==> src/rtl/instruction_decode.sv <==
// instruction_decode
//   Decode stage sitting right after the instruction fetcher. Takes opcode
//   bytes over the DIR/ack_prev handshake and joins LDI with its immediate
//   byte. Splits the instruction into fields and reads operands from a 4x8
//   register file, which has a writeback port with read bypass. The decoded
//   bundle goes to execute over the DOR/ack_from_next handshake.
//
// Ports
//   clk, reset          clock; synchronous active-high reset
//   DIR, data_in        upstream byte valid (held until acked) and byte
//   ack_prev            one-cycle registered accept pulse to upstream
//   DOR, ack_from_next  decoded bundle valid (held) and downstream accept
//   op_out, dst_out     instr[7:4], instr[3:2]
//   a_out, b_out        rf[dst]; rf[src], or the immediate for LDI
//   illegal             op_out == ILL_OP (forwarded, not trapped)
//   wb_en/addr/data     register file write port
module instruction_decode #(
  parameter logic [3:0] LDI_OP = 4'hF,
  parameter logic [3:0] ILL_OP = 4'hE
) (
  input  logic       clk,
  input  logic       reset,
  input  logic       DIR,
  output logic       ack_prev,
  input  logic [7:0] data_in,
  output logic       DOR,
  input  logic       ack_from_next,
  output logic [3:0] op_out,
  output logic [1:0] dst_out,
  output logic [7:0] a_out,
  output logic [7:0] b_out,
  output logic       illegal,
  input  logic       wb_en,
  input  logic [1:0] wb_addr,
  input  logic [7:0] wb_data
);

  typedef enum logic [1:0] {IDLE, WAIT_IMM, DECODE, WAIT_NEXT} state_t;

  state_t     state, state_nxt;
  logic       armed;
  logic [7:0] ir, imm;
  logic [7:0] rf [4];
  logic [7:0] rd_a, rd_b;
  logic       accept, load_ir, load_imm, load_out, release_out;

  // ---------------- state register ----------------
  // NOTE: every clocked process uses non-blocking assignments, so all
  // registers update together from the values present before the edge.
  always_ff @(posedge clk) begin
    if (reset) state <= IDLE;
    else       state <= state_nxt;
  end

  // ---------------- next-state logic ----------------
  // NOTE: each combinational process assigns its outputs a default first,
  // so no path leaves a signal unassigned and no latch is inferred.
  always_comb begin
    state_nxt = state;
    unique case (state)
      IDLE:      if (accept) state_nxt = (data_in[7:4] == LDI_OP) ? WAIT_IMM : DECODE;
      WAIT_IMM:  if (accept) state_nxt = DECODE;
      DECODE:    state_nxt = WAIT_NEXT;
      WAIT_NEXT: if (ack_from_next) state_nxt = IDLE;
      default:   state_nxt = IDLE;
    endcase
  end

  // ---------------- output / control decode ----------------
  // A byte counts only when armed. This stops a byte from being taken twice
  // while upstream still holds DIR in the cycle after our ack.
  always_comb begin
    accept      = 1'b0;
    load_ir     = 1'b0;
    load_imm    = 1'b0;
    load_out    = 1'b0;
    release_out = 1'b0;
    unique case (state)
      IDLE: begin
        accept  = DIR && armed;
        load_ir = accept;
      end
      WAIT_IMM: begin
        accept   = DIR && armed;
        load_imm = accept;
      end
      DECODE:    load_out    = 1'b1;
      WAIT_NEXT: release_out = ack_from_next;
      default: ;
    endcase
  end

  // ---------------- register file with write-through bypass ----------------
  // NOTE: the register file is reset explicitly, because it must read as
  // zero after reset. This is cheap at 4x8.
  always_ff @(posedge clk) begin
    if (reset) begin
      for (int i = 0; i < 4; i++) rf[i] <= '0;
    end else if (wb_en) begin
      rf[wb_addr] <= wb_data;
    end
  end

  // A write landing in the DECODE cycle must be seen by that decode.
  assign rd_a = (wb_en && wb_addr == ir[3:2]) ? wb_data : rf[ir[3:2]];
  assign rd_b = (wb_en && wb_addr == ir[1:0]) ? wb_data : rf[ir[1:0]];

  // ---------------- handshake and datapath registers ----------------
  always_ff @(posedge clk) begin
    if (reset) begin
      armed    <= 1'b1;
      ack_prev <= 1'b0;
      ir       <= '0;
      imm      <= '0;
      DOR      <= 1'b0;
      op_out   <= '0;
      dst_out  <= '0;
      a_out    <= '0;
      b_out    <= '0;
      illegal  <= 1'b0;
    end else begin
      ack_prev <= accept;
      if (accept)   armed <= 1'b0;
      else if (!DIR) armed <= 1'b1;

      if (load_ir)  ir  <= data_in;
      if (load_imm) imm <= data_in;

      // The fields are loaded only in DECODE. They then stay frozen for as
      // long as DOR is held, so later register writes do not show up.
      if (load_out) begin
        DOR     <= 1'b1;
        op_out  <= ir[7:4];
        dst_out <= ir[3:2];
        illegal <= (ir[7:4] == ILL_OP);
        a_out   <= rd_a;
        b_out   <= (ir[7:4] == LDI_OP) ? imm : rd_b;
      end else if (release_out) begin
        DOR <= 1'b0;
      end
    end
  end

endmodule

==> config.mk <==
export PLATFORM = ihp-sg13g2
export DESIGN_NAME = instruction_decode
export DESIGN_NICKNAME = d
export VERILOG_FILES = /design/src/rtl/instruction_decode.sv
export SDC_FILE = /design/constraint.sdc
export NUM_CORES = 1
export LEC_CHECK = 0
export BUFFER_PORTS_ARGS = -buffer_cell sg13g2_buf_2
export CAP_MARGIN = 20
export CORE_MARGIN = 22
export CORE_UTILIZATION = 53
export CTS_CLUSTER_DIAMETER = 50
export DETAILED_ROUTE_END_ITERATION = 10
export HOLD_SLACK_MARGIN = 0.03
export PLACE_DENSITY = 0.78
export SYNTH_ARGS = -nofsm -noshare
export SYNTH_HDL_FRONTEND = slang
export SYNTH_SLANG_ARGS = --single-unit
==> constraint.sdc <==
create_clock -name clk -period 1 [get_ports clk]
set_clock_uncertainty 0.1 [all_clocks]
set_input_delay 0.05 -clock clk [delete_from_list [all_inputs] [get_ports clk]]
set_output_delay 0.05 -clock clk [all_outputs]
set_load 0.005 [all_outputs]
# After elaboration in Yosys (flattened, before gate mapping)
# Memory sizes are Yosys's and may differ from the RTL's. A register that Yosys moved wholly into a read port is not among the register bits.
# Cells that the tools add are included.
[op_classes] n_addsub=0 muxes=26 reduce_logical=7 eq_ne=11 shifts=0 order_cmp=0 div=0 bitwise_logic=0 mul=0
[op_table] op="2-to-1 mux 8 bit" n=3
[op_table] op="2-to-1 mux 1 bit" n=15
[op_table] op="2-to-1 mux 2 bit" n=7
[op_table] op="== test 4 bit (second input constant)" n=3
[op_table] op="case mux 2 bit (4 select lines)" n=1
[op_table] op="OR reduction 8 bit" n=1
[op_table] op="!= test 2 bit (second input constant)" n=3
[op_table] op="== test 2 bit (second input constant)" n=2
[op_table] op="AND reduction 3 bit" n=1
[op_table] op="== test 2 x 1 -> 1 bit (second input constant)" n=1
[op_table] op="== test 2 bit" n=1
[op_table] op="logical AND 1 bit" n=2
[op_table] op="logical NOT 2 bit" n=1
[op_table] op="!= test 2 x 1 -> 1 bit (second input constant)" n=1
[op_table] op="nonzero test 2 bit" n=1
[op_table] op="OR reduction 2 bit" n=1
[word_totals] romBits=0 mem_bits_rw=32 reg_bits=36 n_memories=1 wordCells=55 latchBits=0 output_inout_bits=25 in_bits=23
[mem_list] memory="rf" depth=4 width=8 rd=2 rd_ports_with_merged_regs=2 write_ports=4 line_no="43" source="logic [7:0] rf [4];"

# Longest topological paths before layout
# Gate-level depths: netlist of run 1.
[logic_depth] ltp_word=5 ltp_mapped=7 mapped_depth_nobuf=5

# Least setup slack after synthesis of run 1
# Ideal clock, no wire load.
[synth_timing] path_type="reg-to-reg" from="reg ir[2]" to="reg a_out[0] (read register of rf)" n_path_buf=2 setup_time_ns=0.127 path_stages_with_launch=8 path_slack_ns=-0.156 arrival_time_ns=0.929 path_cell_list="dfrbpq_1 -> buf_8 -> or3_1 -> a21oi_2 -> a221oi_1 -> buf_4 -> mux2_1 -> nor3_2"
[synth_lines] element="start: declaration" line_no="42" source="logic [7:0] ir, imm;"
[synth_lines] element="start signal: assignment" line_no="126" source="if (load_ir) ir <= data_in;"
[synth_lines] element="end: declaration" line_no="30" source="output logic [7:0] a_out,"

==> flow_results.xml, run 1 <==
<?xml version="1.0" encoding="UTF-8"?>
<metrics>
  <group name="logic_synthesis">
    <metric name="syn_area_per_cell" unit="µm²">18.7</metric>
    <metric name="ys_warn_count" unit="">1</metric>
    <metric name="postSynthRegisterBits" unit="">78</metric>
    <metric name="yosys.area.top_type" unit="">sg13g2_dfrbpq_1</metric>
    <metric name="cells_after_synth" unit="">403</metric>
    <metric name="yosys_most_used_dff" unit="">sg13g2_dfrbpq_1</metric>
    <metric name="yosys.area.top_type_share" unit="%">50.7</metric>
    <metric name="synth_commonest_cells" unit="">78 x sg13g2_dfrbpq_1, 73 x sg13g2_nand2_1, 44 x sg13g2_nor2_1</metric>
    <metric name="portion_of_the_post_synthesis_area_used_by_sequential_elements" unit="%">50.7</metric>
    <metric name="synthTopCellsByArea" unit="">sg13g2_dfrbpq_1 51%, sg13g2_mux4_1 8.1%, sg13g2_mux2_1 7.9%, sg13g2_nand2_1 7.0%, sg13g2_nor2_1 4.2%</metric>
    <metric name="yosys.cell_types.count" unit="">32</metric>
    <metric name="synthesis.area" unit="mm²">0.00754</metric>
    <metric name="yosysMostFrequentCell" unit="">sg13g2_dfrbpq_1</metric>
  </group>
  <group name="floorplan">
    <metric name="top_level_ports" unit="">48</metric>
    <metric name="starting_utilization_of_the_core_area" unit="%">54.0</metric>
    <metric name="dieArea" unit="mm²">0.0267</metric>
    <metric name="std_cell_rows" unit="">31</metric>
    <metric name="die_w" unit="µm">163</metric>
    <metric name="coreArea" unit="mm²">0.0139</metric>
    <metric name="die_height" unit="µm">163</metric>
    <metric name="num_tap_cells" unit="">0</metric>
  </group>
  <group name="status">
    <metric name="status" unit="">finished with violations</metric>
    <metric name="violations_in_the_final_reports" unit="">hold timing, fanout limit, setup timing</metric>
  </group>
  <group name="job">
    <metric name="max_cap_violations" unit="">0</metric>
  </group>
  <group name="timing">
    <metric name="final.setup.worst_slack" unit="ps">-235</metric>
    <metric name="setup-tns-final" unit="ps">-2380</metric>
    <metric name="finalHoldViolCount" unit="">4</metric>
    <metric name="fmax" unit="MHz">810</metric>
    <metric name="transition_time_at_the_pin_with_the_least_slew_margin" unit="ps">251</metric>
    <metric name="final-max-slew-violation-count" unit="">0</metric>
    <metric name="setup_viol_count_final" unit="">18</metric>
    <metric name="max_fanout_violation_count" unit="">1</metric>
    <metric name="final_period_minus_worst_setup_slack" unit="ps">1230</metric>
    <metric name="unrepaired_setup_endpoints_after_global_routing" unit="">true</metric>
    <metric name="final_min_period_over_clock_period" unit="%">123</metric>
    <metric name="max_slew_headroom" unit="%">90.0</metric>
    <metric name="holdWs" unit="ps">-133</metric>
  </group>
  <group name="clock_tree">
    <metric name="cts_max_level" unit="">4</metric>
    <metric name="clk_pin_slew" unit="ps">30</metric>
    <metric name="cts_root_buffer" unit="">sg13g2_buf_4</metric>
    <metric name="worst_skew_pair.late_latency" unit="ps">330</metric>
    <metric name="cts.hold.buffers_added" unit="">21</metric>
    <metric name="clkSinkCount" unit="">78</metric>
    <metric name="cts_tree" unit="">built</metric>
    <metric name="cts-root-to-sink-buffers" unit="">2</metric>
    <metric name="cts-buffers-inserted" unit="">17</metric>
  </group>
  <group name="finish">
    <metric name="area_growth_syn_to_layout" unit="%">32.4</metric>
    <metric name="num-nets-final" unit="">631</metric>
    <metric name="post_route_cells_drive_above_1_share" unit="%">25.8</metric>
    <metric name="antennaDiodeCount" unit="">0</metric>
    <metric name="final.fill_count" unit="">584</metric>
  </group>
  <group name="power">
    <metric name="power.density" unit="mW/mm²">759</metric>
    <metric name="cell_leakage_power" unit="nW">325</metric>
    <metric name="ir_worst_vdd" unit="µV">16400</metric>
  </group>
  <group name="route">
    <metric name="drcViolationCount" unit="">0</metric>
    <metric name="detailroute.via_count" unit="">3391</metric>
    <metric name="drt-initial-drc-count" unit="">181</metric>
    <metric name="postRouteWirelength" unit="µm">15500</metric>
    <metric name="via_per_inst" unit="">5.58</metric>
    <metric name="route.antenna.remaining_nets" unit="">0</metric>
    <metric name="drt-pass1-iter-count" unit="">4</metric>
    <metric name="wl_per_cell" unit="µm">25.5</metric>
  </group>
  <group name="placed_design">
    <metric name="detailedPlacementHpwl" unit="µm">11000</metric>
    <metric name="numPortBuffers" unit="">47</metric>
    <metric name="gp_congestion" unit="">0.492</metric>
  </group>
  <group name="critical_path">
    <metric name="critPathKind" unit="">flop to flop</metric>
    <metric name="critPathRequiredTime" unit="ps">1100</metric>
    <metric name="critical_path.max_fanout" unit="">8</metric>
    <metric name="worstSetupEndpointType" unit="">flop</metric>
    <metric name="arrival" unit="ps">1340</metric>
    <metric name="setup.worst_path.start_class" unit="">flop</metric>
  </group>
  <group name="global_route">
    <metric name="aggregate_global_routing_overflow" unit="">0</metric>
    <metric name="first_global_vias" unit="">3504</metric>
    <metric name="first_pass_grt_wire_length" unit="µm">23000</metric>
    <metric name="grt_start_max_net_pins" unit="">17</metric>
    <metric name="grt_usage" unit="%">7.68</metric>
    <metric name="antenna_found_initial" unit="">0</metric>
  </group>
  <group name="worst_hold_path">
    <metric name="min-delay-path-class" unit="">input port to flop</metric>
  </group>
</metrics>
flip-flops by register name, indices dropped and copies added, names as in the netlist, named ones only:
| register | count |
|---|---|
| rf | 32 |
| a_out | 8 |
| b_out | 8 |
| imm | 8 |
| ir | 8 |
| op_out | 4 |
| dst_out | 2 |
| state | 2 |
| DOR | 1 |
| ack_prev | 1 |
| armed | 1 |
| illegal | 1 |
report_power, final:
group	switching, W	total [W]	internal [W]
clock	0.000821	0.00203	0.00121
sequential	0.0000753	0.00453	0.00445
combinational	0.000477	0.00102	0.000544
area by class of cell:
cell class | count | area (µm²) | share of cell area [%]
inverter | 3 | 21.8 | 0.218
tie | 78 | 566 | 5.67
clock inverter | 2 | 10.9 | 0.109
multi-input combinational | 286 | 3530 | 35.3
sequential | 78 | 3830 | 38.4
timing repair buffer | 144 | 1630 | 16.4
clock buffer | 17 | 392 | 3.93
routing by layer:
layer   wire length, µm  share of wire [%]  track usage, %
Metal2             8540                 55            19.8
Metal5                0                  0               0
Metal4              415                2.7           0.104
Metal3             6540                 42            11.8
logic make-up after synthesis:
| logic type | Yosys count | synth area share (%) |
|---|---|---|
| and+or+nand+nor | 179 | 20.3 |
| buffers and inverters | 38 | 5.39 |
| AOI/OAI and AO/OA | 55 | 6.91 |
| xor gates and xnor gates | 3 | 0.578 |
| other | 1 | 0.0963 |
| muxes | 49 | 16.0 |
| DFF | 78 | 50.7 |
stage by stage:
step	instances	power (W)	setup WS, ps	cell area (µm²)	util [%]
after floorplan	480	0.00510	-114	8100	-
after global placement	556	0.00538	-172	8820	63.3
after detailed placement	556	0.00540	-217	8820	63.3
after CTS	599	0.00750	-215	9660	69.3
after global routing	608	0.00781	-257	9980	71.6
final	608	0.00758	-235	9980	71.6
cell usage in the layout (no fill, tap or decap), types with 3 or more instances in the layout:
| master | netlist | final |
|---|---|---|
| sg13g2_buf_2 | 9 | 55 |
| sg13g2_nand3b_1 | 3 | 3 |
| sg13g2_inv_1 | 2 | 4 |
| sg13g2_nor4_2 | 1 | 7 |
| sg13g2_o21ai_1 | 18 | 18 |
| sg13g2_nor2b_1 | 17 | 17 |
| sg13g2_dfrbpq_2 | 0 | 4 |
| sg13g2_dfrbpq_1 | 78 | 74 |
| sg13g2_nor3_2 | 8 | 8 |
| sg13g2_a21oi_1 | 32 | 20 |
| sg13g2_dlygate4sd3_1 | 0 | 21 |
| sg13g2_nor2_2 | 2 | 6 |
| sg13g2_nor4_1 | 9 | 3 |
| sg13g2_mux2_1 | 33 | 32 |
| sg13g2_nand2_2 | 0 | 19 |
| sg13g2_buf_8 | 5 | 28 |
| sg13g2_a21oi_2 | 1 | 13 |
| sg13g2_xnor2_1 | 3 | 3 |
| sg13g2_buf_1 | 16 | 46 |
| sg13g2_mux4_1 | 16 | 16 |
| sg13g2_nor2_1 | 44 | 40 |
| sg13g2_nand3_1 | 4 | 4 |
| sg13g2_nand2_1 | 73 | 54 |
| sg13g2_tiehi | 1 | 78 |
| sg13g2_buf_4 | 5 | 10 |
| sg13g2_nand2b_1 | 9 | 8 |
what timing repair did:
action	in CTS	in global routing
setup buffers	3	9
pin swaps	4	22
gates resized for setup	10	51
gates cloned	0	0
hold endpoints to repair	67	4
setup endpoints to repair	32	41
critical path, cell delays in order (launching register included):
cell,delay (ps)
sg13g2_dfrbpq_2,200
sg13g2_buf_2,80
sg13g2_nand2_2,30
sg13g2_a21oi_2,60
sg13g2_a221oi_1,200
sg13g2_buf_4,190
sg13g2_mux2_1,180
sg13g2_nor3_2,60
path summary, 6_finish.rpt:
kind,end,slack [ps],depth (start not counted),startpoint
setup reg to reg,a_out[7]$_SDFFE_PP0P_,-230,7,ir[2]$_SDFFE_PP0P_
hold / removal,rf[1][0]$_SDFFCE_PN0P_,-130,2,wb_data[0]
hold reg to reg,op_out[0]$_SDFFE_PP0P_,200,2,op_out[0]$_SDFFE_PP0P_
setup / recovery,a_out[7]$_SDFFE_PP0P_,-230,7,ir[2]$_SDFFE_PP0P_
Note: power is estimated with default switching activity, not from simulation.
==> run 2, diff against run 1 <==
==> config.mk (replaced) <==
export PLATFORM = ihp-sg13g2
export DESIGN_NAME = instruction_decode
export DESIGN_NICKNAME = d
export VERILOG_FILES = /design/src/rtl/instruction_decode.sv
export SDC_FILE = /design/constraint.sdc
export NUM_CORES = 1
export LEC_CHECK = 0
export CAP_MARGIN = 20
export CORE_MARGIN = 22
export CORE_UTILIZATION = 56
export CTS_CLUSTER_DIAMETER = 50
export DETAILED_ROUTE_END_ITERATION = 10
export DONT_BUFFER_PORTS = 1
export HOLD_SLACK_MARGIN = 0.03
export PLACE_DENSITY = 0.77
export SYNTH_ARGS = -nofsm -noshare
export SYNTH_HDL_FRONTEND = slang
export SYNTH_SLANG_ARGS = --single-unit
==> run 2 against run 1 <==
  * The run still ends with hold timing, fanout limit, setup timing unresolved
  * Wire length decreased by 0.83%
  * Via count decreased by 0.38%
  * Die area decreased by 3.9%
  * Sequential cell count unchanged
  * Setup slack got worse by 35 ps
  * Cell count decreased by 8.4%
  * Non-clock buffer count decreased by 51
  * Global-route usage increased by 0.46 points
  * Sequential share of layout area increased by 1.7 points
  * Sequential power about the same
  * Design area decreased by 3.8%
  * Count of clock-buffer cells in the layout unchanged
==> flow_results.xml, run 2 (synthesis gave the netlist of run 1 again) <==
<?xml version="1.0" encoding="UTF-8"?>
<metrics>
  <group name="route">
    <metric name="metal3_wirelength" unit="µm">6430</metric>
    <metric name="metal4_wirelength" unit="µm">931</metric>
    <metric name="drt-initial-drc-count" unit="">208</metric>
    <metric name="route.antenna.remaining_nets" unit="">0</metric>
    <metric name="drcViolationCount" unit="">0</metric>
    <metric name="wl_per_cell" unit="µm">27.6</metric>
    <metric name="wl_metal2" unit="µm">7990</metric>
    <metric name="drt-pass1-iter-count" unit="">4</metric>
    <metric name="postRouteWirelength" unit="µm">15400</metric>
    <metric name="via_per_inst" unit="">6.06</metric>
    <metric name="detailroute.via_count" unit="">3378</metric>
  </group>
  <group name="critical_path">
    <metric name="critPathRequiredTime" unit="ps">1110</metric>
    <metric name="arrival" unit="ps">1380</metric>
    <metric name="worstSetupEndpointType" unit="">flop</metric>
    <metric name="critPathKind" unit="">input port to flop</metric>
    <metric name="setup.worst_path.start_class" unit="">input port</metric>
    <metric name="critical_path.max_fanout" unit="">8</metric>
  </group>
  <group name="finish">
    <metric name="final_area" unit="mm²">0.00960</metric>
    <metric name="most-common-layout-cells" unit="">78 x sg13g2_tiehi, 68 x sg13g2_nand2_1, 66 x sg13g2_dfrbpq_1</metric>
    <metric name="layout.cells.most_common" unit="">sg13g2_tiehi</metric>
    <metric name="layout.core_utilization" unit="%">73.2</metric>
    <metric name="area_growth_syn_to_layout" unit="%">27.4</metric>
    <metric name="top_register" unit="">rf</metric>
    <metric name="post_route_cells_drive_above_1_share" unit="%">15.4</metric>
    <metric name="largest_register_ff_count" unit="">32</metric>
    <metric name="num-nets-final" unit="">580</metric>
    <metric name="antennaDiodeCount" unit="">0</metric>
  </group>
  <group name="power">
    <metric name="clockPowerShare" unit="%">27.2</metric>
    <metric name="ir_worst_vdd" unit="µV">10600</metric>
    <metric name="switching_share" unit="%">17.3</metric>
    <metric name="switching_power" unit="W">0.00128</metric>
    <metric name="pwr-share-seq" unit="%">61.2</metric>
    <metric name="power.density" unit="mW/mm²">772</metric>
    <metric name="cellInternalPower" unit="W">0.00613</metric>
    <metric name="p_comb_share" unit="%">11.6</metric>
    <metric name="cell_leakage_power" unit="nW">292</metric>
  </group>
  <group name="floorplan">
    <metric name="die_height" unit="µm">160</metric>
    <metric name="die_w" unit="µm">160</metric>
    <metric name="num_tap_cells" unit="">0</metric>
    <metric name="dieArea" unit="mm²">0.0256</metric>
    <metric name="top_level_ports" unit="">48</metric>
    <metric name="coreArea" unit="mm²">0.0131</metric>
    <metric name="std_cell_rows" unit="">30</metric>
    <metric name="starting_utilization_of_the_core_area" unit="%">57.5</metric>
  </group>
  <group name="timing">
    <metric name="final-max-slew-violation-count" unit="">0</metric>
    <metric name="transition_time_at_the_pin_with_the_least_slew_margin" unit="ps">271</metric>
    <metric name="max_slew_headroom" unit="%">89.2</metric>
    <metric name="finalHoldViolCount" unit="">58</metric>
    <metric name="final.setup.worst_slack" unit="ps">-270</metric>
    <metric name="holdWs" unit="ps">-245</metric>
    <metric name="setup_viol_count_final" unit="">18</metric>
    <metric name="max_fanout_violation_count" unit="">2</metric>
    <metric name="unrepaired_setup_endpoints_after_global_routing" unit="">true</metric>
    <metric name="fmax" unit="MHz">787</metric>
    <metric name="final_period_minus_worst_setup_slack" unit="ps">1270</metric>
    <metric name="setup-tns-final" unit="ps">-2460</metric>
    <metric name="final_min_period_over_clock_period" unit="%">127</metric>
  </group>
  <group name="worst_hold_path">
    <metric name="min-delay-path-class" unit="">input port to flop</metric>
  </group>
  <group name="global_route">
    <metric name="grt_usage" unit="%">8.14</metric>
    <metric name="first_pass_grt_wire_length" unit="µm">23500</metric>
    <metric name="first_global_vias" unit="">3392</metric>
    <metric name="aggregate_global_routing_overflow" unit="">0</metric>
    <metric name="grt_start_max_net_pins" unit="">75</metric>
    <metric name="antenna_found_initial" unit="">0</metric>
  </group>
  <group name="placed_design">
    <metric name="detailedPlacementHpwl" unit="µm">10000</metric>
    <metric name="numPortBuffers" unit="">0</metric>
    <metric name="placement.cell_area" unit="mm²">0.00823</metric>
    <metric name="gp_congestion" unit="">0.497</metric>
  </group>
  <group name="status">
    <metric name="violations_in_the_final_reports" unit="">hold timing, fanout limit, setup timing</metric>
    <metric name="status" unit="">finished with violations</metric>
  </group>
  <group name="clock_tree">
    <metric name="worst_skew_pair.late_latency" unit="ps">330</metric>
    <metric name="cts_root_buffer" unit="">sg13g2_buf_4</metric>
    <metric name="cts-root-to-sink-buffers" unit="">2</metric>
    <metric name="clkSinkCount" unit="">78</metric>
    <metric name="cts_tree" unit="">built</metric>
    <metric name="clk_pin_slew" unit="ps">30</metric>
    <metric name="cts-buffers-inserted" unit="">17</metric>
    <metric name="cts_max_level" unit="">4</metric>
  </group>
  <group name="job">
    <metric name="max_cap_violations" unit="">0</metric>
  </group>
</metrics>
==> run 2: cell count changes in the layout (fill, tap and decap cells not counted), moves of 12 or more <==
| cell | before | now |
|---|---|---|
| sg13g2_nand2_1 | 54 | 68 |
| sg13g2_dlygate4sd3_1 | 21 | 43 |
| sg13g2_nand2_2 | 19 | 5 |
| sg13g2_buf_1 | 46 | 18 |
| sg13g2_buf_2 | 55 | 7 |
| sg13g2_a21oi_2 | 13 | 1 |
| sg13g2_a21oi_1 | 20 | 32 |
==> run 2: cell type report <==
class | instances | area [µm²]
Sequential cell | 78 | 3840
Fill cell | 548 | 3520
Multi-Input combinational cell | 286 | 3370
Timing Repair Buffer | 93 | 1400
Tie cell | 78 | 566
Clock buffer | 17 | 392
Inverter | 3 | 21.8
Clock inverter | 2 | 10.9
==> run 2: metal layers <==
| layer | global-route usage, % | vias up | part of all wire (%) |
|---|---|---|---|
| Metal5 | 0 | - | 0.072 |
| Metal2 | 21.5 | 1562 | 52 |
| Metal4 | 0.514 | 2 | 6.1 |
| Metal1 | - | 1691 | - |
| Metal3 | 11.8 | 123 | 42 |
==> run 2: timing repair <==
item	4_1_cts	5_1_grt
endpoints found under the hold margin	78	62
hold buffers	47	7
endpoints found under the setup margin	18	64
setup buffers	1	6
gates resized for setup	7	30
pin swaps	3	13
==> run 2: metrics by stage <==
| stage | cells | hold WS [ps] | power, W | setup slack [ps] |
|---|---|---|---|---|
| final | 557 | -245 | 0.00741 | -270 |
| after global routing | 557 | -266 | 0.00764 | -308 |
| after CTS | 551 | -290 | 0.00735 | -175 |
| after detailed placement | 484 | 38.3 | 0.00525 | -180 |
| after global placement | 484 | 36.1 | 0.00523 | -151 |
| after floorplan | 480 | 34.6 | 0.00510 | -114 |
==> run 2: final timing paths <==
kind	from	end	slack (ps)	cells after the start
worst max-delay path	wb_en	rf[3][3]$_DFFE_PP_	-270	7
worst min-delay path	wb_data[4]	rf[2][4]$_SDFFCE_PN0P_	-250	1
worst max register to register	ir[2]$_SDFFE_PP0P_	a_out[4]$_SDFFE_PP0P_	-180	6
worst min register to register	imm[4]$_SDFFE_PP0P_	imm[4]$_SDFFE_PP0P_	200	2
==> run 2: power by group through the flow <==
stage	clock (W)	sequential, W	combinational, W
2_1_floorplan	0	0.00454	0.000557
5_1_grt	0.00216	0.00455	0.000929
6_report	0.00201	0.00454	0.000861
3_3_place_gp	0	0.00457	0.000657
4_1_cts	0.00204	0.00454	0.000778
3_5_place_dp	0	0.00458	0.000671
==> run 2: critical path, cell delays in order <==
cell,delay [ps]
sg13g2_dlygate4sd3_1,420
sg13g2_nand3_1,50
sg13g2_nor2b_1,180
sg13g2_buf_4,180
sg13g2_nand2_1,70
sg13g2_o21ai_1,50
sg13g2_dlygate4sd3_1,390
==> run 3, diff against run 2 <==
--- a/config.mk
+++ b/config.mk
@@ -7,12 +7,13 @@
 export LEC_CHECK = 0
 export CAP_MARGIN = 20
 export CORE_MARGIN = 22
-export CORE_UTILIZATION = 56
+export CORE_UTILIZATION = 65
 export CTS_CLUSTER_DIAMETER = 50
 export DETAILED_ROUTE_END_ITERATION = 10
 export DONT_BUFFER_PORTS = 1
 export HOLD_SLACK_MARGIN = 0.03
-export PLACE_DENSITY = 0.77
+export PLACE_DENSITY = 0.85
 export SYNTH_ARGS = -nofsm -noshare
 export SYNTH_HDL_FRONTEND = slang
 export SYNTH_SLANG_ARGS = --single-unit
+export TNS_END_PERCENT = 50
==> constraint.sdc (replaced) <==
create_clock -name clk -period 1.5 [get_ports clk]
set_clock_uncertainty 0.1 [all_clocks]
set_input_delay 0.075 -clock clk [delete_from_list [all_inputs] [get_ports clk]]
set_output_delay 0.075 -clock clk [all_outputs]
set_load 0.005 [all_outputs]
==> run 3 against run 2 <==
  * Sequential power down 33%
  * Via count up 2.3%
  * Non-clock buffer count down 5
  * Highest routed layer is now Metal4
  * Critical path depth down 1
  * Utilization up 8.4 points
  * Design area down 3.3%
  * Global-route usage up 1.2 points
  * Largest power group unchanged
  * Power down 34%
  * Wire length up 1.9%
  * The flow finishes with violations (fanout limit)
  * Sequential share of layout area up 1.1 points
==> flow_results.xml, run 3 (synthesis gave the netlist of run 1 again) <==
<?xml version="1.0" encoding="UTF-8"?>
<metrics>
  <group name="status">
    <metric name="status" unit="">finished with violations</metric>
    <metric name="violations_in_the_final_reports" unit="">fanout limit</metric>
  </group>
  <group name="worst_hold_path">
    <metric name="worst_hold_path.num_cells" unit="">3</metric>
    <metric name="min-delay-path-class" unit="">input port to flop</metric>
  </group>
  <group name="clock_tree">
    <metric name="cts_max_level" unit="">4</metric>
    <metric name="worst_skew_pair.late_latency" unit="ps">340</metric>
    <metric name="clkSinkCount" unit="">78</metric>
    <metric name="clk_pin_slew" unit="ps">30</metric>
    <metric name="post-cts-setup-buffers" unit="">0</metric>
    <metric name="cts_tree" unit="">built</metric>
    <metric name="cts_root_buffer" unit="">sg13g2_buf_4</metric>
    <metric name="cts-root-to-sink-buffers" unit="">2</metric>
    <metric name="cts-buffers-inserted" unit="">17</metric>
  </group>
  <group name="floorplan">
    <metric name="coreArea" unit="mm²">0.0114</metric>
    <metric name="std_cell_rows" unit="">28</metric>
    <metric name="starting_utilization_of_the_core_area" unit="%">66.2</metric>
    <metric name="num_tap_cells" unit="">0</metric>
    <metric name="dieArea" unit="mm²">0.0230</metric>
    <metric name="die_height" unit="µm">152</metric>
    <metric name="die_w" unit="µm">152</metric>
    <metric name="top_level_ports" unit="">48</metric>
  </group>
  <group name="critical_path">
    <metric name="setup.worst_path.start" unit="">state[1]$_SDFFE_PP0P_</metric>
    <metric name="regToRegSetupSlack" unit="ps">70</metric>
    <metric name="reg2regPathDepth" unit="">6</metric>
    <metric name="critical_path.max_fanout" unit="">8</metric>
    <metric name="r2r_end" unit="">imm[3]$_SDFFE_PP0P_</metric>
    <metric name="critical_path.reg2reg.startpoint" unit="">state[1]$_SDFFE_PP0P_</metric>
    <metric name="critPathKind" unit="">flop to flop</metric>
    <metric name="setup.worst_path.end" unit="">imm[3]$_SDFFE_PP0P_</metric>
    <metric name="arrival" unit="ps">1550</metric>
    <metric name="worstSetupEndpointType" unit="">flop</metric>
    <metric name="critPathRequiredTime" unit="ps">1620</metric>
    <metric name="setup.worst_path.start_class" unit="">flop</metric>
  </group>
  <group name="finish">
    <metric name="top_register" unit="">rf</metric>
    <metric name="antennaDiodeCount" unit="">0</metric>
    <metric name="largest_register_ff_count" unit="">32</metric>
    <metric name="final.fill_count" unit="">373</metric>
    <metric name="num-nets-final" unit="">575</metric>
    <metric name="final_cells" unit="">552</metric>
    <metric name="area_growth_syn_to_layout" unit="%">23.2</metric>
    <metric name="post_route_cells_drive_above_1_share" unit="%">6.52</metric>
    <metric name="final_area" unit="mm²">0.00928</metric>
    <metric name="most-common-layout-cells" unit="">78 x sg13g2_dfrbpq_1, 78 x sg13g2_tiehi, 72 x sg13g2_nand2_1</metric>
  </group>
  <group name="job">
    <metric name="max_cap_violations" unit="">0</metric>
  </group>
  <group name="timing">
    <metric name="setup-tns-final" unit="ps">0</metric>
    <metric name="setup_viol_count_final" unit="">0</metric>
    <metric name="finalHoldViolCount" unit="">0</metric>
    <metric name="transition_time_at_the_pin_with_the_least_slew_margin" unit="ps">355</metric>
    <metric name="final-max-slew-violation-count" unit="">0</metric>
    <metric name="final_period_minus_worst_setup_slack" unit="ps">1430</metric>
    <metric name="unrepaired_setup_endpoints_after_global_routing" unit="">false</metric>
    <metric name="fmax" unit="MHz">701</metric>
    <metric name="max_slew_headroom" unit="%">85.8</metric>
    <metric name="max_fanout_violation_count" unit="">1</metric>
    <metric name="final_min_period_over_clock_period" unit="%">95.1</metric>
  </group>
  <group name="route">
    <metric name="detailroute.via_count" unit="">3456</metric>
    <metric name="route.antenna.remaining_nets" unit="">0</metric>
    <metric name="drt-pass1-iter-count" unit="">4</metric>
    <metric name="wl_per_cell" unit="µm">28.4</metric>
    <metric name="via_per_inst" unit="">6.26</metric>
    <metric name="drt-initial-drc-count" unit="">353</metric>
    <metric name="drcViolationCount" unit="">0</metric>
    <metric name="postRouteWirelength" unit="µm">15700</metric>
  </group>
  <group name="global_route">
    <metric name="grt_usage" unit="%">9.30</metric>
    <metric name="first_pass_grt_wire_length" unit="µm">24100</metric>
    <metric name="first_global_vias" unit="">3414</metric>
    <metric name="aggregate_global_routing_overflow" unit="">0</metric>
    <metric name="antenna_found_initial" unit="">0</metric>
    <metric name="grt_start_max_net_pins" unit="">45</metric>
  </group>
  <group name="placed_design">
    <metric name="numPortBuffers" unit="">0</metric>
    <metric name="gp_congestion" unit="">0.498</metric>
    <metric name="placement.cell_area" unit="mm²">0.00789</metric>
    <metric name="detailedPlacementHpwl" unit="µm">9900</metric>
    <metric name="placedCellCount" unit="">469</metric>
  </group>
  <group name="power">
    <metric name="power.density" unit="mW/mm²">527</metric>
    <metric name="ir_worst_vdd" unit="µV">6210</metric>
    <metric name="cell_leakage_power" unit="nW">206</metric>
  </group>
</metrics>
==> run 3: power breakdown <==
group          total, W  internal (W)  switching [W]
clock           0.00135      0.000808       0.000545
combinational  0.000506      0.000263       0.000242
sequential      0.00303       0.00296      0.0000672
==> run 3: how the worst min path moves through the flow <==
stage                     startpoint                     end  slack (ps)
final                     wb_addr[1]  rf[1][6]$_SDFFCE_PN0P_          60
after global routing           reset     imm[1]$_SDFFE_PP0P_          50
after CTS                 wb_addr[1]  rf[1][6]$_SDFFCE_PN0P_          40
after detailed placement         DIR      armed$_SDFFE_PP1P_          60
after global placement           DIR      armed$_SDFFE_PP1P_          60
after floorplan                  DIR      armed$_SDFFE_PP1P_          60
==> run 3: worst max-delay path: stages (launching register included) <==
cell	delay, ps
sg13g2_dfrbpq_1	200
sg13g2_inv_2	80
sg13g2_and3_2	180
sg13g2_and2_2	180
sg13g2_nand2_1	100
sg13g2_a21oi_1	90
sg13g2_dlygate4sd3_1	400
==> run 3: what timing repair did <==
action | in CTS | in global routing
hold buffers | 57 | 0
gates resized for setup | 0 | 4
hold endpoints to repair | 78 | 0
endpoints found under the setup margin | 0 | 9
==> run 3: area by class of cell <==
type | instances | area (µm²) | share of cell area [%]
flip-flops and latches | 78 | 3820 | 41.2
clock buffers | 17 | 392 | 4.22
tie cells | 78 | 566 | 6.10
multi-input cells | 286 | 3310 | 35.7
clock inverters | 2 | 10.9 | 0.117
inverters | 3 | 18.1 | 0.195
repair buffers | 88 | 1160 | 12.5
==> run 3: metal layers <==
layer   wire, µm  track usage, %
Metal5         0               0
Metal3      6460            13.6
Metal2      7980            25.0
Metal4      1220          0.0990
==> run 3: metrics by stage <==
| step | setup WS (ps) | total power (W) | hold WS, ps | utilization (%) |
|---|---|---|---|---|
| floorplan | 344 | 0.00340 | 59.6 | - |
| global placement | 196 | 0.00343 | 60.7 | 69.3 |
| detailed placement | 137 | 0.00344 | 61.7 | 69.3 |
| CTS | 79.3 | 0.00487 | 45.0 | 81.1 |
| global route | 2.76 | 0.00502 | 48.6 | 81.6 |
| finish | 73.4 | 0.00489 | 61.7 | 81.6 |
